<file path="src/rtl/branch_flush_unit_pkg.sv">
// Shared definitions for branch prediction and flush control.
// Holds the next-PC select encodings and the counter reset-value helper.
package bp_pkg;

    localparam logic [1:0] PC_SRC_SEQ     = 2'b00;
    localparam logic [1:0] PC_SRC_ID_TGT  = 2'b01;
    localparam logic [1:0] PC_SRC_EX_TGT  = 2'b10;
    localparam logic [1:0] PC_SRC_EX_FALL = 2'b11;

    // Weakly not-taken: the largest value whose MSB is still clear.
    function automatic int unsigned ctr_rst_val(input int unsigned w);
        return (32'd1 << (w - 1)) - 32'd1;
    endfunction

endpackage

</file>
<file path="src/rtl/branch_flush_unit_sat_counter.sv">
// Saturating up/down counter with a synchronous load.
// Exposes the next value so callers can bypass a same-cycle update.
module sat_counter #(
    parameter int unsigned W = 2
) (
    input  logic         clk_i,
    input  logic         load_i,
    input  logic [W-1:0] load_val_i,
    input  logic         inc_i,
    input  logic         dec_i,
    output logic [W-1:0] q_o,
    output logic [W-1:0] nxt_o
);

    localparam logic [W-1:0] MAX = '1;

    // Next value: load wins, then inc/dec clamped at the rails.
    always_comb begin
        nxt_o = q_o;
        if (load_i) begin
            nxt_o = load_val_i;
        end else if (inc_i && !dec_i && q_o != MAX) begin
            nxt_o = q_o + W'(1);
        end else if (dec_i && !inc_i && q_o != '0) begin
            nxt_o = q_o - W'(1);
        end
    end

    // Counter state register.
    always_ff @(posedge clk_i) begin
        q_o <= nxt_o;
    end

endmodule

</file>
<file path="src/rtl/branch_flush_unit.sv">
// Branch predictor table, EX resolution and pipeline flush control.
// Table is a flop array so ID can read it combinationally with bypass.
module branch_flush_unit
    import bp_pkg::*;
#(
    parameter int unsigned PC_W  = 32,
    parameter int unsigned IDX_W = 4,
    parameter int unsigned CTR_W = 2,
    parameter int unsigned CNT_W = 16
) (
    input  logic             clk_i,
    input  logic             rst_i,
    input  logic             id_branch_i,
    input  logic [PC_W-1:0]  id_pc_i,
    output logic             id_predict_o,
    input  logic             ex_branch_i,
    input  logic [PC_W-1:0]  ex_pc_i,
    input  logic             ex_predict_i,
    input  logic             ex_zero_i,
    output logic             if_flush_o,
    output logic             id_flush_o,
    output logic [1:0]       pc_src_o,
    output logic [CNT_W-1:0] branch_cnt_o,
    output logic [CNT_W-1:0] mispredict_cnt_o
);

    localparam int unsigned N = 1 << IDX_W;
    localparam logic [CTR_W-1:0] CTR_RST = CTR_W'(ctr_rst_val(CTR_W));

    logic [IDX_W-1:0] id_idx;
    logic [IDX_W-1:0] ex_idx;
    logic [CTR_W-1:0] tbl_q   [N];
    logic [CTR_W-1:0] tbl_nxt [N];
    logic [CTR_W-1:0] id_ctr;
    logic             ex_upd;
    logic             mispredict;
    logic [CNT_W-1:0] br_nxt;
    logic [CNT_W-1:0] mis_nxt;
    logic             unused;

    assign id_idx = id_pc_i[IDX_W+1:2];
    assign ex_idx = ex_pc_i[IDX_W+1:2];
    assign ex_upd = ex_branch_i & ~rst_i;

    for (genvar i = 0; i < N; i++) begin : g_tbl
        sat_counter #(.W(CTR_W)) u_ctr (
            .clk_i      (clk_i),
            .load_i     (rst_i),
            .load_val_i (CTR_RST),
            .inc_i      (ex_upd & (ex_idx == IDX_W'(i)) & ex_zero_i),
            .dec_i      (ex_upd & (ex_idx == IDX_W'(i)) & ~ex_zero_i),
            .q_o        (tbl_q[i]),
            .nxt_o      (tbl_nxt[i])
        );
    end

    // Same-index EX training is forwarded to the ID lookup.
    always_comb begin
        id_ctr = tbl_q[id_idx];
        if (ex_upd && ex_idx == id_idx) begin
            id_ctr = tbl_nxt[ex_idx];
        end
    end

    assign id_predict_o = ~rst_i & id_branch_i & id_ctr[CTR_W-1];
    assign mispredict   = ex_upd & (ex_predict_i ^ ex_zero_i);
    assign id_flush_o   = mispredict;
    assign if_flush_o   = mispredict | id_predict_o;

    // Next-PC select: an EX mispredict overrides the ID prediction.
    always_comb begin
        pc_src_o = PC_SRC_SEQ;
        if (mispredict) begin
            pc_src_o = ex_zero_i ? PC_SRC_EX_TGT : PC_SRC_EX_FALL;
        end else if (id_predict_o) begin
            pc_src_o = PC_SRC_ID_TGT;
        end
    end

    sat_counter #(.W(CNT_W)) u_br_cnt (
        .clk_i      (clk_i),
        .load_i     (rst_i),
        .load_val_i ('0),
        .inc_i      (ex_branch_i),
        .dec_i      (1'b0),
        .q_o        (branch_cnt_o),
        .nxt_o      (br_nxt)
    );

    sat_counter #(.W(CNT_W)) u_mis_cnt (
        .clk_i      (clk_i),
        .load_i     (rst_i),
        .load_val_i ('0),
        .inc_i      (mispredict),
        .dec_i      (1'b0),
        .q_o        (mispredict_cnt_o),
        .nxt_o      (mis_nxt)
    );

    assign unused = ^{id_pc_i[PC_W-1:IDX_W+2], id_pc_i[1:0],
                      ex_pc_i[PC_W-1:IDX_W+2], ex_pc_i[1:0],
                      br_nxt, mis_nxt};

endmodule

</file>
<file path="config.mk">
export PLATFORM = asap7
export DESIGN_NAME = branch_flush_unit
export DESIGN_NICKNAME = d
export VERILOG_FILES = /design/src/rtl/branch_flush_unit_pkg.sv /design/src/rtl/branch_flush_unit_sat_counter.sv /design/src/rtl/branch_flush_unit.sv
export SDC_FILE = /design/constraint.sdc
export NUM_CORES = 1
export LEC_CHECK = 0
export ABC_AREA = 1
export CAP_MARGIN = 40
export CORE_UTILIZATION = 40
export CORNER = BC
export DETAILED_ROUTE_END_ITERATION = 8
export DONT_BUFFER_PORTS = 1
export PLACE_DENSITY = 0.66
export SYNTH_ARGS = -nofsm -noshare
export SYNTH_HDL_FRONTEND = slang
export SYNTH_SLANG_ARGS = --single-unit
export TNS_END_PERCENT = 50
</file>
<file path="constraint.sdc">
# times in ps, capacitances in fF
create_clock -name clk_i -period 250 [get_ports clk_i]
set_input_delay 37.5 -clock clk_i [delete_from_list [all_inputs] [get_ports clk_i]]
set_output_delay 37.5 -clock clk_i [all_outputs]
set_load 1 [all_outputs]
</file>
# Yosys cells after proc, flatten, opt, wreduce, memory -nomap -nowiden
# Cells that the tools add are included.
dict set report totals {
  register_bits 64
  inputBits 70
  output_inout_bits 37
  elab_cells 320
}
dict set report op_classes {
  n_addsub 34
  n_lt_le_gt_ge 2
  eq_ne 34
  n_mux 58
  bitwise 58
  reduce_logical 116
}
# cell n
set ops {}
lappend ops {{two-way mux 2 bit} 54}
lappend ops {{logical AND 1 bit} 67}
lappend ops {{AND 1 bit} 52}
lappend ops {{adder 16 x 1 -> 16 bit, second input constant} 2}
lappend ops {{adder 2 x 1 -> 2 bit, second input constant} 16}
lappend ops {{equality test 4 bit, second input constant} 8}
lappend ops {{logical NOT 1 bit} 32}
lappend ops {{!= test 16 bit, second input constant} 2}
lappend ops {{!= test 2 bit, second input constant} 16}
lappend ops {{nonzero test 2 bit} 16}
lappend ops {{subtractor 2 x 1 -> 2 bit, second input constant} 16}
lappend ops {{binary-select mux 2 bit (select 4 bit)} 2}
lappend ops {{equality test 4 x 3 -> 1 bit, second input constant} 4}
lappend ops {{>= comparator 5 bit, second input constant} 2}
lappend ops {{NOT 4 -> 5 bit} 2}
lappend ops {{equality test 4 x 2 -> 1 bit, second input constant} 2}
lappend ops {{equality test 4 x 1 -> 1 bit, second input constant} 1}
lappend ops {{equality test 4 bit} 1}
lappend ops {{logical NOT 4 bit} 1}
lappend ops {{two-way mux 1 bit} 2}
lappend ops {{NOT 1 bit} 2}
lappend ops {{bitwise OR 1 bit} 1}
lappend ops {{XOR 1 bit} 1}

# Longest topological paths before layout
dict set report depth {
  depth_word 17
  ltp_mapped 13
  depth_no_buf 13
}

# Hierarchy
# Synthesis repeated with hierarchy kept, for this count alone.
dict set report unflattened {
  hier_cells 1015
  hier_area_um2 111.450
}
# module n_inst cells_per_inst area_per_inst_um2 seq_area_each_um2
set modules_own_cells {}
lappend modules_own_cells {{sat_counter at u_br_cnt ...} 2 276 30.224 4.666}
lappend modules_own_cells {{sat_counter at g_tbl[0].u_ctr ...} 16 20 2.362 0.583}
lappend modules_own_cells {branch_flush_unit 1 143 13.209 0.000}

# Worst setup path before layout
# No wires, ideal clock.
dict set report synth_path {
  kind {in2out}
  start {input port ex_pc_i[3]}
  end {output port pc_src_o[0]}
  arrival_time_ps 207.7
  t_required_ps 212.5
  path_slack_ps 4.8
  cell_stages 13
  n_path_buf 1
  path_cell_list {BUFx6f -> INVx1 -> NOR2x1 -> NAND2x1 -> NOR2x1 -> AO21x1 -> NAND2x1 -> AOI21x1 -> NOR2x1 -> OAI21x1 -> NAND3x1 -> OAI21x1 -> AOI21x1}
}
dict set report synth_via {
  elab_chain_len 16
  elab_cells_between_ends 218
  cone_classes {16 x eq/ne; 54 x mux; 50 x bitwise; 98 x reduce/logical}
}
# element line
set synth_rtl {}
lappend synth_rtl {{from (decl)} branch_flush_unit.sv:17} ;# input logic [PC_W-1:0] ex_pc_i,
lappend synth_rtl {{equality test 4 bit (tied with other cells)} {branch_flush_unit.sv:50, branch_flush_unit.sv:51}}
lappend synth_rtl {{AND 1 bit} {branch_flush_unit.sv:50, branch_flush_unit.sv:51}}
lappend synth_rtl {{AND 1 bit} branch_flush_unit.sv:50} ;# .inc_i (ex_upd & (ex_idx == IDX_W'(i)) & ex_zero_i),
lappend synth_rtl {{logical NOT 1 bit} branch_flush_unit_sat_counter.sv:24} ;# end else if (dec_i && !inc_i && q_o != '0) begin
lappend synth_rtl {{logical AND 1 bit (2 in a row)} branch_flush_unit_sat_counter.sv:24}
lappend synth_rtl {{two-way mux 2 bit} branch_flush_unit_sat_counter.sv:24}
lappend synth_rtl {{two-way mux 2 bit} branch_flush_unit_sat_counter.sv:22} ;# end else if (inc_i && !dec_i && q_o != MAX) begin
lappend synth_rtl {{two-way mux 2 bit} branch_flush_unit_sat_counter.sv:20} ;# if (load_i) begin
lappend synth_rtl {{binary-select mux 2 bit (select 4 bit)} branch_flush_unit.sv:61} ;# id_ctr = tbl_nxt[ex_idx];
lappend synth_rtl {{two-way mux 2 bit (implied by the code) (2 in a row)} branch_flush_unit.sv:61}
lappend synth_rtl {{two-way mux 2 bit (*)} branch_flush_unit.sv:60} ;# if (ex_upd && ex_idx == id_idx) begin
lappend synth_rtl {{AND 1 bit (*)} branch_flush_unit.sv:65} ;# assign id_predict_o = ~rst_i & id_branch_i & id_ctr[CTR_W-1];
lappend synth_rtl {{two-way mux 1 bit (*)} branch_flush_unit.sv:75} ;# end else if (id_predict_o) begin
lappend synth_rtl {{two-way mux 2 bit (*)} branch_flush_unit.sv:73} ;# if (mispredict) begin
lappend synth_rtl {{to (decl)} branch_flush_unit.sv:22} ;# output logic [1:0] pc_src_o,
# Mark *: on every way between the ends. The rest lies on a longest branch, timed or not. The select of a mux whose other input is x is not followed.

# Worst setup path in the final report
dict set report layout_path {
  start {register g_tbl[10].u_ctr.q_o[1]}
  end {output port pc_src_o[0]}
}
dict set report layout_via {
  elab_chain_len 12
  elab_cells_between_ends 19
  cone_classes {2 x add/sub; 1 x eq/ne; 12 x mux; 1 x bitwise; 3 x reduce/logical}
}
# element line
set layout_rtl {}
lappend layout_rtl {{from (decl)} branch_flush_unit_sat_counter.sv:11} ;# output logic [W-1:0] q_o,
lappend layout_rtl {{from (signal assigned)} branch_flush_unit_sat_counter.sv:31} ;# q_o <= nxt_o;
lappend layout_rtl {{parallel branches: the longest is 8 deep, another holds subtractor 2 x 1 -> 2 bit} -}
lappend layout_rtl {{two-way mux 2 bit (*)} branch_flush_unit.sv:60}
lappend layout_rtl {{AND 1 bit (*)} branch_flush_unit.sv:65}
lappend layout_rtl {{two-way mux 1 bit (*)} branch_flush_unit.sv:75}
lappend layout_rtl {{two-way mux 2 bit (*)} branch_flush_unit.sv:73}
# Every way passes the cells marked *. The select of a mux whose other input is x is not followed.

==> results.cfg <==
[floorplanning]
num_rows = 45
initial_core_util_pct = 40.9
die_area_um2 = 206
chipHeight_um = 14.4
dieWidth_um = 14.4
num_io_pins = 107
core_area_um2 = 150

[cts]
clock-sinks = 64
h-tree-depth = 3
cts_tree = built
cts-root-buf = BUFx4
clock_path_buffers = 2
cts_buffers = 9
path_clk_slew_ps = 18
clk-insertion-delay-late_ps = 48

[sta]
fin_crit_ps = 271
setup_viol = 3
final-hold-violation-count = 0
rsz0062_at_grt = true
setup_tns_ps = -60.8
slew_headroom_pct = 73.0
fin_worst_skew_ps = 2.96
hold_ws_ps = 5.03
drv_slew = 0
worstMarginPinSlew_ps = 86.3
fmax_ghz = 3.70
fin_ws_ps = -20.6
fin_crit_sh_pct = 108

[run]
max_cap_violations = 0

[setup_path]
startpoint_type = flop
cpPeakStageDelay_ps = 46
cp_data_required_time_ps = 213
r2r_slack_ps = 3
r2r-start = u_mis_cnt.q_o[0]
crit_end = pc_src_o[0]
crit_arrival_ps = 233
regToRegEndpoint = u_mis_cnt.q_o[2]
cp_num_buf_inv = 1
crit_path_end_kind = output port
reg2regPathDepth = 11
criticalPathCategory = reg -> out
cp_slowest_cell = DFFHQNx1
cp.depth = 11
path_cells = INVx2, OR2x2, AOI21x1, NAND2x1, OAI21x1, AOI21x1, NOR2x1, OAI21x1, NAND3x1, OAI21x1, AOI21x1
critPathTopFamily = compound AO/OA/AOI/OAI gates
cp_max_fo = 3
crit_start = g_tbl[10].u_ctr.q_o[1]

[drt]
wl_um = 1260
vias_per_cell = 6.49
wl_m3_um = 602
drt_iter0_drc = 88
drtAntennaViolNets = 0
wl_m4_um = 163
firstDrtPassIters = 4
vias = 4435
m2Wirelength_um = 473
avgRoutedWirePerCell_um = 1.84
drc = 0

[synthesis]
synth_warnings = 1
synth_nets = 593
ys.flop_type = DFFHQNx1
synth.distinct_cells = 35
yosysSeqAreaShare_pct = 30.5
synth_top_area_share_pct = 30.5
synth_cells = 523
synth_seq_cells = 64
syn_avg_cell_area_um2 = 0.117
synth_top_area_cell = DFFHQNx1
synth.area.top_cells = DFFHQNx1 31%, AO21x1 8.4%, NAND2x1 7.9%, NOR2x1 6.4%, INVx1 6.3%
async_flop_share_pct = 0
syn_area_um2 = 61.1

[power]
power_frac_seq_pct = 43.4
finalPower_mw = 0.905
pwr-share-comb_pct = 10.6
p_per_area_nw_per_um2 = 12700
switching_power_mw = 0.221
peakVddDrop_v = 0.00472
power_frac_clock_pct = 46.1
internal_power_mw = 0.683
swShare_pct = 24.5
leakage_nw = 46.9

[global_route]
grt_pass1_wl_um = 2000
grt_max_degree = 32
grt_pass1_vias = 4298
groute.usage.overall_pct = 7.51
overflow = 0

[final_layout]
finalInstanceArea_um2 = 71.0
fin_nets = 658
final_cell_count_no_fill = 683
n_antenna_cell = 0
layout-drive-gt1-share_pct = 31.7
area_growth_pct = 16.2

[placed_design]
postPlaceCellArea_um2 = 64.3
dp_hpwl_um = 892
dp.cells = 620
portBuffers = 0
globalplace.congestion = 0.572

[hold_path]
hp-class = in -> reg

[run_status]
violations = negative setup slack
status = finished with violations
-- placed cells by master, fill, tap and decap left out, drive strengths merged --
cell,n
BUF,84
XOR2,6
OAI22,1
OA211,3
XNOR2,7
AND3,24
AO21,59
AOI211,4
OR2,2
OAI21,30
OA21,16
AND2,17
NAND2,60
DFFHQN,64
OR4,3
MAJ,11
AOI21,27
AND5,2
NOR2,53
INV,100
AOI221,1
AO32,1
AO221,3
OR5,1
AND4,2
NAND3,12
-- cell type report --
cell class | instances | area [um^2]
repair buffers | 71 | 6.04
multi-input cells | 345 | 36.5
clock buffers | 13 | 2.26
fillers | 751 | 78.6
inverters | 97 | 4.59
clock inverters | 3 | 0.277
well taps | 90 | 2.62
flip-flops and latches | 64 | 18.7
-- flip-flops by register name, indices dropped and copies added (netlist names) --
register         flops
u_mis_cnt.q_o       16
g_tbl.u_ctr.q_o     32
u_br_cnt.q_o        16
-- routing by layer --
metal | GRT usage, % | vias to the layer above | part of all wire (%)
M1 | - | 1817 | -
M6 | 0 | 0 | 0
M7 | 0 | - | 0
M2 | 15.0 | 2386 | 38
M5 | 1.31 | 0 | 1.4
M3 | 14.9 | 214 | 48
M4 | 5.31 | 18 | 13
-- cells in the mapped netlist, drive strengths merged, types with 2 or more instances --
master / number
XOR2: 6
INV: 97
NOR2: 53
XNOR2: 7
MAJ: 11
AOI211: 4
AND5: 2
OAI21: 30
OR4: 3
OR2: 2
AO21: 59
AOI21: 27
DFFHQN: 64
NAND2: 60
BUF: 17
OA211: 3
AND2: 17
AND4: 2
OA21: 16
AND3: 24
AO221: 3
NAND3: 12
-- stage by stage --
step                util, %  setup WS, ps
floorplan                 -          4.79
global placement       43.0          1.89
detailed placement     43.0          1.97
CTS                    46.8         -22.7
global route           47.5         -30.1
finish                 47.5         -20.6
-- power groups by stage --
| stage | registers, mW | clock network (mW) | logic [mW] |
|---|---|---|---|
| 6_report | 0.392 | 0.417 | 0.0955 |
| 5_1_grt | 0.392 | 0.434 | 0.0999 |
| 4_1_cts | 0.393 | 0.421 | 0.0930 |
| 3_5_place_dp | 0.408 | 0 | 0.0864 |
| 3_3_place_gp | 0.407 | 0 | 0.0855 |
| 2_1_floorplan | 0.407 | 0 | 0.0898 |
-- how the worst min path moves through the flow --
stage | startpoint | end | cells past startpoint
after floorplan | u_br_cnt.q_o[12] | u_br_cnt.q_o[12] | 1
after global placement | u_mis_cnt.q_o[10] | u_mis_cnt.q_o[10] | 1
after detailed placement | u_mis_cnt.q_o[12] | u_mis_cnt.q_o[12] | 1
after CTS | rst_i | g_tbl[15].u_ctr.q_o[1] | 2
after global routing | rst_i | g_tbl[2].u_ctr.q_o[0] | 2
final | rst_i | g_tbl[2].u_ctr.q_o[0] | 2
-- cell families (layout without fill, tap and decap cells) --
kind of cell / Yosys count / in the layout / share of synthesized area, %
and+or+nand+nor: 176 / 176 / 28.4
AOI/OAI and AO/OA: 145 / 145 / 25.2
buffers and inverters: 114 / 184 / 10.1
DFF: 64 / 64 / 30.5
xor gates and xnor gates: 13 / 13 / 3.41
adders and majority gates: 11 / 11 / 2.36
-- repair_timing --
action	in CTS	in global routing
hold buffers	22	2
pin swaps	4	4
setup buffers	16	7
cloned	0	0
setup endpoints to repair	3	9
resized for setup	6	7
hold endpoints to repair	29	3
Power figures use the tool's default switching activity.
